File: config.mk
export PLATFORM = ihp-sg13g2
export DESIGN_NAME = mem_copy_engine_flat
export DESIGN_NICKNAME = d
export VERILOG_FILES = /design/src/rtl/mem_copy_engine_if.sv /design/src/rtl/mem_copy_engine.sv /design/src/flat_wrapper.sv
export SDC_FILE = /design/constraint.sdc
export NUM_CORES = 1
export LEC_CHECK = 0
export BUFFER_PORTS_ARGS = -buffer_cell sg13g2_buf_2
export CAP_MARGIN = 40
export CORE_ASPECT_RATIO = 1.4
export CORE_MARGIN = 20
export CORE_UTILIZATION = 40
export CTS_CLUSTER_SIZE = 4
export DETAILED_ROUTE_END_ITERATION = 7
export HOLD_SLACK_MARGIN = 0.1
export PLACE_DENSITY = 0.68
export SLEW_MARGIN = 20
export SYNTH_ARGS = -nofsm -noshare
export SYNTH_HDL_FRONTEND = slang
export SYNTH_SLANG_ARGS = --single-unit
File: constraint.sdc
create_clock -name clk -period 1 [get_ports clk]
set_input_delay 0.05 -clock clk [delete_from_list [all_inputs] [get_ports clk]]
set_output_delay 0.05 -clock clk [all_outputs]
set_load 0.05 [all_outputs]
File: src/rtl/mem_copy_engine_if.sv
// Interface bundling the mem_copy_engine command handshake and its memory bus.
// The engine uses the master modport (it initiates memory accesses); the host/memory
// side uses slave. Optional MEM_COPY_FILL_EN adds the fill_mode/fill_value request fields.
interface mem_copy_engine_if #(
  parameter int unsigned ADDR_WIDTH = 8,
  parameter int unsigned DATA_WIDTH = 8
);
  // Command side
  logic                  start;
  logic [ADDR_WIDTH-1:0] src_addr;
  logic [ADDR_WIDTH-1:0] dst_addr;
  logic [ADDR_WIDTH-1:0] length;
`ifdef MEM_COPY_FILL_EN
  logic                  fill_mode;
  logic [DATA_WIDTH-1:0] fill_value;
`endif
  logic                  busy;
  logic                  done;
  // Memory side
  logic [ADDR_WIDTH-1:0] mem_addr;
  logic [DATA_WIDTH-1:0] mem_wdata;
  logic                  mem_we;
  logic [DATA_WIDTH-1:0] mem_rdata;

  modport master (
    input  start, src_addr, dst_addr, length, mem_rdata,
`ifdef MEM_COPY_FILL_EN
    input  fill_mode, fill_value,
`endif
    output busy, done, mem_addr, mem_wdata, mem_we
  );

  modport slave (
    output start, src_addr, dst_addr, length, mem_rdata,
`ifdef MEM_COPY_FILL_EN
    output fill_mode, fill_value,
`endif
    input  busy, done, mem_addr, mem_wdata, mem_we
  );
endinterface

File: src/rtl/mem_copy_engine.sv
// Memory copy engine: copies length bytes from src_addr to dst_addr in ascending order,
// one READ cycle then one WRITE cycle per byte, pointers wrapping modulo 2^ADDR_WIDTH.
// Build option MEM_COPY_FILL_EN adds a fill mode that writes fill_value once per cycle.
// All outputs are registers; nothing is combinational from an input.
module mem_copy_engine #(
  parameter int unsigned ADDR_WIDTH = 8,
  parameter int unsigned DATA_WIDTH = 8
) (
  input logic             clk,
  input logic             rst_n,
  mem_copy_engine_if.master io_bus
);

  typedef enum logic [1:0] {StIdle, StRead, StWrite, StDone} state_e;

  localparam logic [ADDR_WIDTH-1:0] AddrOne = {{(ADDR_WIDTH-1){1'b0}}, 1'b1};

  state_e                r_state;
  logic [ADDR_WIDTH-1:0] r_src;
  logic [ADDR_WIDTH-1:0] r_dst;
  logic [ADDR_WIDTH-1:0] r_cnt;
  logic [ADDR_WIDTH-1:0] r_mem_addr;
  logic [DATA_WIDTH-1:0] r_buf;
  logic                  r_busy;
  logic                  r_done;
  logic                  r_mem_we;
  logic                  r_fill;

  logic                  w_fill_req;
  logic [DATA_WIDTH-1:0] w_fill_val;

`ifdef MEM_COPY_FILL_EN
  assign w_fill_req = io_bus.fill_mode;
  assign w_fill_val = io_bus.fill_value;
`else
  assign w_fill_req = 1'b0;
  assign w_fill_val = '0;
`endif

  // Transfer FSM; outputs are computed for the state being entered so they stay registered.
  always_ff @(posedge clk or negedge rst_n) begin
    if (!rst_n) begin
      r_state    <= StIdle;
      r_src      <= '0;
      r_dst      <= '0;
      r_cnt      <= '0;
      r_mem_addr <= '0;
      r_buf      <= '0;
      r_busy     <= 1'b0;
      r_done     <= 1'b0;
      r_mem_we   <= 1'b0;
      r_fill     <= 1'b0;
    end else begin
      r_done <= 1'b0;
      unique case (r_state)
        StIdle: begin
          if (io_bus.start) begin
            r_src  <= io_bus.src_addr;
            r_dst  <= io_bus.dst_addr;
            r_cnt  <= io_bus.length;
            r_fill <= w_fill_req;
            if (w_fill_req) begin
              r_buf <= w_fill_val;
            end
            if (io_bus.length == '0) begin
              r_state <= StDone;
              r_done  <= 1'b1;
            end else if (w_fill_req) begin
              r_state    <= StWrite;
              r_busy     <= 1'b1;
              r_mem_addr <= io_bus.dst_addr;
              r_mem_we   <= 1'b1;
            end else begin
              r_state    <= StRead;
              r_busy     <= 1'b1;
              r_mem_addr <= io_bus.src_addr;
            end
          end
        end
        StRead: begin
          r_buf      <= io_bus.mem_rdata;
          r_state    <= StWrite;
          r_mem_addr <= r_dst;
          r_mem_we   <= 1'b1;
        end
        StWrite: begin
          r_src <= r_src + AddrOne;
          r_dst <= r_dst + AddrOne;
          r_cnt <= r_cnt - AddrOne;
          if (r_cnt == AddrOne) begin
            r_state    <= StDone;
            r_busy     <= 1'b0;
            r_done     <= 1'b1;
            r_mem_we   <= 1'b0;
            r_mem_addr <= '0;
          end else if (r_fill) begin
            // Fill streams one byte per cycle without a READ.
            r_mem_addr <= r_dst + AddrOne;
          end else begin
            r_state    <= StRead;
            r_mem_we   <= 1'b0;
            r_mem_addr <= r_src + AddrOne;
          end
        end
        StDone: begin
          r_state <= StIdle;
        end
        default: begin
          r_state <= StIdle;
        end
      endcase
    end
  end

  assign io_bus.busy      = r_busy;
  assign io_bus.done      = r_done;
  assign io_bus.mem_addr  = r_mem_addr;
  assign io_bus.mem_wdata = r_buf;
  assign io_bus.mem_we    = r_mem_we;

endmodule
File: src/flat_wrapper.sv
// flat-port wrapper written by rule: the top's interface ports become plain ports
module mem_copy_engine_flat 
#(
  parameter int unsigned ADDR_WIDTH = 8,
  parameter int unsigned DATA_WIDTH = 8
)
  (clk, rst_n, io_bus_start, io_bus_src_addr, io_bus_dst_addr, io_bus_length, io_bus_mem_rdata, io_bus_busy, io_bus_done, io_bus_mem_addr, io_bus_mem_wdata, io_bus_mem_we);
  mem_copy_engine_if #(.ADDR_WIDTH(ADDR_WIDTH), .DATA_WIDTH(DATA_WIDTH)) io_bus_i ();
  input logic clk;
  input logic rst_n;
  input wire logic [$bits(io_bus_i.start)-1:0] io_bus_start;
  input wire logic [$bits(io_bus_i.src_addr)-1:0] io_bus_src_addr;
  input wire logic [$bits(io_bus_i.dst_addr)-1:0] io_bus_dst_addr;
  input wire logic [$bits(io_bus_i.length)-1:0] io_bus_length;
  input wire logic [$bits(io_bus_i.mem_rdata)-1:0] io_bus_mem_rdata;
  output wire logic [$bits(io_bus_i.busy)-1:0] io_bus_busy;
  output wire logic [$bits(io_bus_i.done)-1:0] io_bus_done;
  output wire logic [$bits(io_bus_i.mem_addr)-1:0] io_bus_mem_addr;
  output wire logic [$bits(io_bus_i.mem_wdata)-1:0] io_bus_mem_wdata;
  output wire logic [$bits(io_bus_i.mem_we)-1:0] io_bus_mem_we;
  assign io_bus_i.start = io_bus_start;
  assign io_bus_i.src_addr = io_bus_src_addr;
  assign io_bus_i.dst_addr = io_bus_dst_addr;
  assign io_bus_i.length = io_bus_length;
  assign io_bus_i.mem_rdata = io_bus_mem_rdata;
  assign io_bus_busy = io_bus_i.busy;
  assign io_bus_done = io_bus_i.done;
  assign io_bus_mem_addr = io_bus_i.mem_addr;
  assign io_bus_mem_wdata = io_bus_i.mem_wdata;
  assign io_bus_mem_we = io_bus_i.mem_we;
  mem_copy_engine #(.ADDR_WIDTH(ADDR_WIDTH), .DATA_WIDTH(DATA_WIDTH)) u_core (.clk(clk), .rst_n(rst_n), .io_bus(io_bus_i));
endmodule
==> impl_metrics.csv, run 1 <==
group,metric,value,unit
outcome,status,"finished, violations left",
outcome,violations,"setup timing",
floorplanning,std_cell_rows,32,
sta,maxSlewViolCount,0,
setup_path,cp_top_family,"simple AND/OR/NAND/NOR gates",
global_routing,antenna_found_initial,0,
drt,via_count,2491,
drt,wl_metal3,4040,um
sta,setup_viol,4,
global_routing,gr-total-overflow,0,
yosys,ys_ff_latch,45,
setup_path,ff2ff_setup_slack,-0.02,ns
yosys,synth-seq-area-share,47.7,%
setup_path,cp-start-kind,"flip-flop",
final_layout,stdcell_area,6190,sq um
sta,rsz0062_at_grt,"true",
sta,final.period_utilization,102,%
placed_design,post-dp-hpwl,8090,um
drt,drc,0,
sta,fin_tns_setup,-0.0334,ns
sta,period_minus_slack,1.02,ns
floorplanning,dieArea,21900,sq um
drt,drtAntennaViolNets,0,
yosys,synthesis.area,4630,sq um
global_routing,track_usage,6.71,%
setup_path,reg2reg_to,"u_core.io_bus.mem_addr[6]$_DFFE_PN0P_",
clock_tree,clk_root_buffer_cell,"buf_4",
drt,wl_metal4,276,um
floorplanning,initial_utilization,42.2,%
yosys,syn_inst,285,
setup_path,reg2reg_depth,6,
setup_path,cp_max_fo,4,
final_layout,ff_latch_area,2210,sq um
clock_tree,numCtsBuffers,9,
drt,wl_metal2,6100,um
sta,fmax,0.976,GHz
clock_tree,clockBufferDepth,2,
clock_tree,clk_pin_slew,0.05,ns
setup_path,cp-endpoint,"u_core.io_bus.mem_addr[6]$_DFFE_PN0P_",
hold_path,worst_hold_path_type,"input port to flip-flop",
sta,slew_headroom,91.3,%
sta,drv_fanout,0,
floorplanning,die_width,131,um
power_and_ir_drop,p_per_area,1270,nW/um^2
hold_path,hold_depth,4,
power_and_ir_drop,power_leakage,0.334,uW
global_routing,grt_pass1_vias,2535,
sta,final_critical_path_setup_slack,-0.0245,ns
drt,wl,10400,um
drt,wl_per_cell,24.2,um
setup_path,path_buf_inv,1,
sta,hold_violations,0,
final_layout,drive_gt1_share,23.9,%
floorplanning,boundaryPins,54,
setup_path,path_cells,"nand4_1 > buf_4 > nor3_2 > xnor2_1 > o21ai_1 > mux2_1",
final_layout,multi_input_area,2210,sq um
clock_tree,htreeDepth,3,
clock_tree,clkSinkCount,45,
yosys,synth_nets,320,
setup_path,critPathKind,"flip-flop to flip-flop",
sta,worst_pin_slew,0.218,ns
setup_path,worst-path-stages,6,
drt,top_layer_used,"Metal4",
global_routing,grt_max_degree,9,
setup_path,critPathMaxStageDelay,0.20,ns
placed_design,placed_cell_area,5490,sq um
floorplanning,tap_cells,0,
setup_path,worst_path_max_delay_cell,"dfrbpq_2",
final_layout,diodes,0,
drt,viasPerCell,5.78,
yosys,yosysWarnings,1,
floorplanning,core,11000,sq um
sta,hold-worst-slack,0.118,ns
power_and_ir_drop,ir_worst_vdd,12.8,mV
yosys,avgSynthCellArea,16.2,sq um
placed_design,io_buffers,53,
setup_path,arrival,1.14,ns
global_routing,grt_pass1_wl,16300,um
final_layout,fin_nets,465,
placed_design,place_congestion,0.505,
drt,drt-initial-drc-count,99,
power_and_ir_drop,power,7870,uW
final_layout,fillers,643,
drt,drtPass1Iterations,4,
setup_path,reg2reg_from,"u_core.r_src[0]$_DFFE_PN0P_",
yosys,synthDistinctLibCells,32,
setup_path,critPathLaunch,"u_core.r_src[0]$_DFFE_PN0P_",
setup_path,endpoint_kind,"flip-flop",
clock_tree,clk_latency,0.23,ns
final_layout,areaGrowthSynthToFinish,33.8,%
job,maxCapViolations,0,
sta,clock_skew,0.00612,ns
floorplanning,die_h,167,um
clock_tree,cts_tree,"built",
setup_path,cp_data_required_time,1.12,ns
worst min-delay path, delay by kind of cell:
| kind | cells | cell delay (ns) |
|---|---|---|
| and+or+nand+nor | 1 | 0.07 |
| AOI/OAI and AO/OA | 2 | 0.13 |
| buffers and inverters | 1 | 0.07 |
repair_timing:
| item | in CTS | in global routing |
|---|---|---|
| endpoints found under the setup margin | 15 | 26 |
| hold endpoints to repair | 29 | 0 |
| hold buffers | 26 | 0 |
| setup buffers | 4 | 3 |
| pin swaps | 4 | 10 |
| gates resized for setup | 6 | 12 |
synth_stat cells (all sizes together):
library cell / number / area share [%]
nor2b: 6 / 1.2
buf: 15 / 3.1
or4: 1 / 0.31
nand3: 6 / 1.2
and4: 1 / 0.31
nor3: 12 / 2.5
xor2: 1 / 0.31
nand2b: 4 / 0.78
mux2: 22 / 8.6
inv: 20 / 2.6
nor2: 21 / 3.4
a21oi: 14 / 2.7
nor4: 3 / 1.2
xnor2: 6 / 1.9
dfrbpq: 45 / 48
nand4: 2 / 0.47
and3: 3 / 0.82
and2: 5 / 0.98
a22oi: 24 / 5.6
or2: 2 / 0.39
nand2: 17 / 2.8
a21o: 5 / 1.4
o21ai: 50 / 9.8
cells in the final DEF (no fill, tap or decap), types with 6 or more instances in the layout:
cell type,instances
dfrbpq_1,40
dlygate4sd3_1,26
nand3_1,6
a21oi_1,14
a22oi_1,24
nor2_1,17
buf_2,64
nand2_1,15
buf_1,52
inv_1,21
nor2b_1,6
buf_4,14
nor3_1,8
xnor2_1,6
mux2_1,22
o21ai_1,50
cells by family after synthesis:
| family | synth area share [%] |
|---|---|
| AO/OA/AOI/OAI | 19.6 |
| XOR/XNOR | 2.20 |
| buffers and inverters | 5.65 |
| flip-flops | 47.7 |
| multiplexers | 8.63 |
| AND/OR/NAND/NOR | 16.3 |
how the worst min path moves through the flow:
stage	from	slack, ns	to
6_report	io_bus_length[5]	0.12	u_core.r_cnt[5]$_DFFE_PN0P_
5_1_grt	io_bus_length[2]	0.10	u_core.r_cnt[2]$_DFFE_PN0P_
4_1_cts	io_bus_length[5]	0.11	u_core.r_cnt[5]$_DFFE_PN0P_
3_5_place_dp	io_bus_mem_rdata[4]	0.24	u_core.io_bus.mem_wdata[4]$_DFFE_PN0P_
3_3_place_gp	io_bus_mem_rdata[1]	0.24	u_core.io_bus.mem_wdata[1]$_DFFE_PN0P_
2_1_floorplan	rst_n	0.15	u_core.io_bus.busy$_DFFE_PN0P_
final cells by class:
class / count / share of cell area, %
clock buffer: 9 / 2.11
clock inverter: 3 / 0.264
inverter: 20 / 1.93
multi-input combinational: 205 / 35.7
sequential: 45 / 35.8
timing repair buffer: 149 / 24.3
where the power goes:
group / switching (uW) / internal [uW]
clock: 401 / 340
combinational: 1840 / 1400
sequential: 345 / 3550
total: 2590 / 5280
stage by stage:
| step | setup slack (ns) | cells | util [%] |
|---|---|---|---|
| 2_1_floorplan | 0.00207 | 285 | - |
| 3_3_place_gp | -0.0339 | 386 | 50.0 |
| 3_5_place_dp | -0.0710 | 386 | 50.0 |
| 4_1_cts | -0.0257 | 428 | 55.8 |
| 5_1_grt | -0.0690 | 431 | 56.4 |
| 6_report | -0.0245 | 431 | 56.4 |
layer usage:
metal	up-vias	global-route usage, %
Metal1	1341	-
Metal2	1111	18.8
Metal3	39	9.09
Metal4	0	0.277
Metal5	-	0
state kept, by name, indices dropped and copies added, names as in the netlist:
name	cells
u_core.io_bus.mem_addr	8
u_core.io_bus.mem_wdata	8
u_core.r_cnt	8
u_core.r_dst	8
u_core.r_src	8
u_core.r_state	2
u_core.io_bus.busy	1
u_core.io_bus.done	1
u_core.io_bus.mem_we	1
No activity file was read; power rests on OpenSTA's default activity.
==> run 2, diff against run 1 <==
Clock period 1 ns to 0.9 ns, I/O delays scaled along.
==> impl_metrics.csv, run 2 (synthesis gave the netlist of run 1 again) <==
group,metric,value,unit
global_routing,grt_pass1_wl,16800,um
setup_path,cp-start-kind,"flip-flop",
drt,via_count,2641,
final_layout,drive_gt1_share,28.5,%
setup_path,endpoint_kind,"flip-flop",
sta,hold_violations,0,
setup_path,cp_max_fo,4,
clock_tree,cts_tree,"built",
floorplanning,die_width,131,um
global_routing,grt_pass1_vias,2636,
drt,drt-initial-drc-count,202,
sta,maxSlewViolCount,0,
outcome,violations,"setup timing",
setup_path,path_cells,"nor4_2 > nand4_1 > buf_2 > nand2_2 > buf_8 > o21ai_1 > mux2_1",
power_and_ir_drop,ir_worst_vdd,12.8,mV
setup_path,critPathMaxStageDelay,0.20,ns
final_layout,fillers,597,
clock_tree,clockBufferDepth,2,
floorplanning,std_cell_rows,32,
drt,drtAntennaViolNets,0,
final_layout,fin_nets,497,
sta,worst_pin_slew,0.226,ns
drt,wl_per_cell,23.0,um
final_layout,utilization,60.5,%
clock_tree,clk_root_buffer_cell,"buf_4",
setup_path,arrival,1.12,ns
clock_tree,numCtsBuffers,9,
sta,final_critical_path_setup_slack,-0.108,ns
drt,drc,0,
placed_design,io_buffers,53,
setup_path,cp_data_required_time,1.01,ns
drt,drtPass1Iterations,4,
global_routing,antenna_found_initial,0,
sta,setup_viol,32,
floorplanning,die_h,167,um
clock_tree,htreeDepth,3,
placed_design,place_congestion,0.496,
sta,final.period_utilization,112,%
final_layout,areaGrowthSynthToFinish,43.5,%
sta,rsz0062_at_grt,"true",
sta,fmax,0.992,GHz
floorplanning,core,11000,sq um
floorplanning,tap_cells,0,
floorplanning,initial_utilization,42.2,%
sta,slew_headroom,91.0,%
hold_path,worst_hold_path_type,"input port to flip-flop",
placed_design,placed_cell_area,5760,sq um
power_and_ir_drop,power_leakage,0.317,uW
global_routing,track_usage,6.80,%
setup_path,path_buf_inv,2,
final_layout,diodes,0,
final_layout,final_cell_mix,"buf_1, buf_2, o21ai_1, dfrbpq_1, a22oi_1",
clock_tree,clk_pin_slew,0.05,ns
drt,wl,10700,um
setup_path,critPathKind,"flip-flop to flip-flop",
setup_path,cp_top_family,"simple AND/OR/NAND/NOR gates",
placed_design,post-dp-hpwl,8180,um
final_layout,stdcell_area,6640,sq um
job,maxCapViolations,0,
sta,drv_fanout,0,
clock_tree,clkSinkCount,45,
setup_path,worst_path_max_delay_cell,"dfrbpq_2",
global_routing,gr-total-overflow,0,
drt,viasPerCell,5.66,
sta,hold-worst-slack,0.110,ns
outcome,status,"finished, violations left",
global_routing,grt_max_degree,9,
sta,period_minus_slack,1.01,ns
sta,clock_skew,0.0107,ns
floorplanning,dieArea,21900,sq um
placed_design,place_ws,-0.199,ns
power_and_ir_drop,p_per_area,1380,nW/um^2
floorplanning,boundaryPins,54,
clock_tree,clk_latency,0.23,ns
[run 2: cell types whose count changed in the layout (fill, tap and decap cells not counted), moves of 2 or more]
cell	delta
a21oi_1	-3
a21oi_2	+3
buf_1	+22
buf_2	+10
buf_8	+10
dlygate4sd3_1	-5
nor2_1	-4
nor2_2	+4
nor3_1	-2
nor3_2	+2
[run 2: report_power, final]
group | switching (uW) | internal [uW]
Sequential | 366 | 3940
Combinational | 2180 | 1820
Clock | 443 | 427
Total | 2990 | 6190
[run 2: repair_timing]
| item | 4_1_cts | 5_1_grt |
|---|---|---|
| hold buffers | 21 | 0 |
| setup buffers | 10 | 9 |
| resized for setup | 32 | 19 |
| cloned | 0 | 0 |
| setup endpoints to repair | 36 | 43 |
| hold endpoints to repair | 23 | 0 |
| pin swaps | 25 | 19 |
[run 2: worst min-delay path, cell delays in order]
cell and delay (ns):
buf_2 0.06, buf_1 0.07, a21oi_1 0.07, o21ai_1 0.06
[run 2: per-stage QoR]
stage	total power (uW)	cells	setup TNS, ns
3_3_place_gp	7850	414	-3.29
6_report	9170	467	-2.06
5_1_grt	9680	467	-4.56
4_1_cts	9060	459	-2.02
3_5_place_dp	7910	414	-4.01
2_1_floorplan	6710	285	-0.779
[run 2: final timing paths]
| check | start | to | slack, ns | depth (start not counted) |
|---|---|---|---|---|
| min in group asynchronous | rst_n | u_core.r_src[6]$_DFFE_PN0P_ | 0.42 | 2 |
| worst min register to register | u_core.io_bus.mem_addr[2]$_DFFE_PN0P_ | u_core.io_bus.mem_addr[2]$_DFFE_PN0P_ | 0.32 | 1 |
| worst min-delay path | io_bus_length[1] | u_core.r_cnt[1]$_DFFE_PN0P_ | 0.11 | 4 |
| worst max-delay path | u_core.r_cnt[3]$_DFFE_PN0P_ | u_core.io_bus.mem_addr[1]$_DFFE_PN0P_ | -0.11 | 7 |
| max in group asynchronous | rst_n | u_core.io_bus.done$_DFF_PN0_ | 0.18 | 3 |
| worst max register to register | u_core.r_cnt[3]$_DFFE_PN0P_ | u_core.io_bus.mem_addr[1]$_DFFE_PN0P_ | -0.11 | 7 |
[run 2: layout make-up]
cell class / instances / area, sq um / area share, %
timing repair buffer: 181 / 1860 / 28.1
clock inverter: 3 / 16.3 / 0.246
multi-input combinational: 205 / 2260 / 34.0
inverter: 20 / 129 / 1.94
sequential: 45 / 2210 / 33.3
clock buffer: 13 / 160 / 2.40
[run 2: per-layer routing]
layer	track usage, %	wire length [um]	vias to the layer above
Metal1	-	-	1405
Metal2	18.9	6260	1152
Metal3	9.46	4070	82
Metal4	0.0639	377	2
Metal5	0	7	-
==> run 3, diff against run 2 <==
Settings changed: CORE_MARGIN 20 to 17, CORE_UTILIZATION 40 to 44, PLACE_DENSITY 0.68 to 0.73.
==> impl_metrics.csv, run 3 (synthesis gave the netlist of run 1 again) <==
group,metric,value,unit
setup_path,reg2reg_from,"u_core.r_src[3]$_DFFE_PN0P_",
floorplanning,die_h,155,um
drt,top_layer_used,"Metal4",
hold_path,worst_hold_path_type,"input port to flip-flop",
final_layout,diodes,0,
placed_design,io_buffers,53,
hold_path,min_to,"u_core.r_dst[4]$_DFFE_PN0P_",
placed_design,placed_cell_area,5770,sq um
drt,drtAntennaViolNets,0,
drt,drt-initial-drc-count,198,
setup_path,reg2reg_depth,7,
floorplanning,initial_utilization,46.0,%
setup_path,worst_path_max_delay_cell,"dfrbpq_1",
sta,final_critical_path_setup_slack,-0.0993,ns
sta,fmax,1.00,GHz
global_routing,gr-total-overflow,0,
drt,wl_per_cell,23.6,um
setup_path,cp_data_required_time,1.02,ns
global_routing,grt_max_degree,9,
clock_tree,clockBufferDepth,2,
outcome,status,"finished, violations left",
setup_path,ff2ff_setup_slack,-0.1,ns
floorplanning,core,10100,sq um
sta,rsz0062_at_grt,"true",
sta,drv_fanout,0,
setup_path,path_cells,"nand4_1 > buf_4 > nor3_2 > buf_1 > nand3_1 > o21ai_1 > a21oi_1",
setup_path,cp-start-kind,"flip-flop",
floorplanning,boundaryPins,54,
sta,maxSlewViolCount,0,
setup_path,cp_max_fo,5,
placed_design,post-dp-hpwl,8300,um
final_layout,drive_gt1_share,28.5,%
outcome,violations,"setup timing",
sta,final.period_utilization,111,%
clock_tree,clk_root_buffer_cell,"buf_4",
setup_path,endpoint_kind,"flip-flop",
drt,wl_metal4,365,um
final_layout,final_cell_mix,"buf_2, buf_1, o21ai_1, dfrbpq_1, dlygate4sd3_1",
floorplanning,std_cell_rows,31,
hold_path,hold_depth,4,
drt,drtPass1Iterations,4,
placed_design,place_congestion,0.498,
clock_tree,htreeDepth,3,
drt,drc,0,
power_and_ir_drop,ir_worst_vdd,17.2,mV
final_layout,fin_nets,500,
sta,worst_pin_slew,0.238,ns
floorplanning,die_width,121,um
power_and_ir_drop,power,9360,uW
power_and_ir_drop,power_leakage,0.261,uW
global_routing,antenna_found_initial,0,
drt,wl,11100,um
clock_tree,cts_tree,"built",
sta,clock_skew,0.0108,ns
global_routing,grt_pass1_wl,17200,um
global_routing,grt_pass1_vias,2741,
setup_path,critPathMaxStageDelay,0.19,ns
setup_path,reg2reg_to,"u_core.r_src[6]$_DFFE_PN0P_",
floorplanning,tap_cells,0,
drt,wl_metal3,4160,um
clock_tree,clkSinkCount,45,
sta,period_minus_slack,0.999,ns
clock_tree,clk_pin_slew,0.05,ns
floorplanning,dieArea,18700,sq um
final_layout,final_common_cell,"buf_2",
final_layout,fillers,493,
drt,via_count,2745,
setup_path,critPathKind,"flip-flop to flip-flop",
sta,setup_viol,31,
clock_tree,clk_latency,0.24,ns
setup_path,arrival,1.12,ns
hold_path,min_from,"io_bus_dst_addr[4]",
sta,hold_violations,0,
drt,wl_metal2,6560,um
sta,hold-worst-slack,0.111,ns
power_and_ir_drop,p_per_area,1390,nW/um^2
sta,slew_headroom,90.5,%
job,maxCapViolations,0,
drt,viasPerCell,5.84,
clock_tree,numCtsBuffers,9,
final_layout,areaGrowthSynthToFinish,45.5,%
global_routing,track_usage,8.29,%
final_layout,stdcell_area,6730,sq um
==> run 3: changes by cell type in the layout (fill, tap and decap cells not counted), sizes merged <==
| cell | before | now |
|---|---|---|
| dlygate4sd3 | 21 | 26 |
| buf | 173 | 171 |
==> run 3: per-stage QoR <==
stage | setup slack, ns | util [%] | TNS [ns] | cells
floorplan | -0.0835 | - | -0.779 | 285
global placement | -0.113 | 57.3 | -1.93 | 412
detailed placement | -0.125 | 57.3 | -2.21 | 412
CTS | -0.0828 | 64.9 | -0.784 | 464
global route | -0.174 | 66.9 | -3.54 | 470
finish | -0.0993 | 66.9 | -1.91 | 470
==> run 3: area by class of cell <==
| class | instances | area, sq um | share of cell area [%] |
|---|---|---|---|
| multi-input combinational | 205 | 2250 | 33.5 |
| timing repair buffer | 184 | 1950 | 29.0 |
| inverter | 20 | 132 | 1.97 |
| clock inverter | 3 | 16.3 | 0.243 |
| clock buffer | 13 | 160 | 2.37 |
| sequential | 45 | 2220 | 32.9 |
==> run 3: repair_timing <==
action / in CTS / in global routing
setup buffers: 12 / 9
endpoints found under the hold margin: 27 / 1
hold buffers: 25 / 1
pin swaps: 20 / 20
gates resized for setup: 23 / 27
gates cloned: 0 / 0
endpoints found under the setup margin: 34 / 37
==> run 3: layer usage <==
metal / vias up / GRT usage, %
Metal2: 1249 / 22.6
Metal4: 0 / 0.123
Metal3: 81 / 11.6
Metal1: 1415 / -
Metal5: - / 0
==> run 3: worst max-delay path by stage <==
stage,startpoint,end,slack [ns]
5_1_grt,u_core.r_src[3]$_DFFE_PN0P_,u_core.r_src[6]$_DFFE_PN0P_,-0.17
4_1_cts,u_core.r_dst[1]$_DFFE_PN0P_,u_core.r_dst[7]$_DFFE_PN0P_,-0.08
3_3_place_gp,u_core.r_cnt[3]$_DFFE_PN0P_,u_core.io_bus.mem_addr[3]$_DFFE_PN0P_,-0.11
3_5_place_dp,u_core.r_state[1]$_DFFE_PN0P_,u_core.io_bus.mem_addr[2]$_DFFE_PN0P_,-0.13
6_report,u_core.r_src[3]$_DFFE_PN0P_,u_core.r_src[6]$_DFFE_PN0P_,-0.1
2_1_floorplan,u_core.r_state[0]$_DFFE_PN0P_,u_core.io_bus.mem_addr[0]$_DFFE_PN0P_,-0.08
==> run 3: critical path, delay by kind of cell, from the launching register on <==
kind                   cells  cell delay (ns)
AOI/OAI and AO/OA          2             0.12
buffers and inverters      2             0.21
DFF                        1             0.19
and+or+nand+nor            3             0.34
==> run 3: where the power goes <==
| part | internal (uW) | total [uW] | switching, uW |
|---|---|---|---|
| clock network | 428 | 907 | 480 |
| registers | 3950 | 4300 | 359 |
| logic | 1900 | 4150 | 2250 |
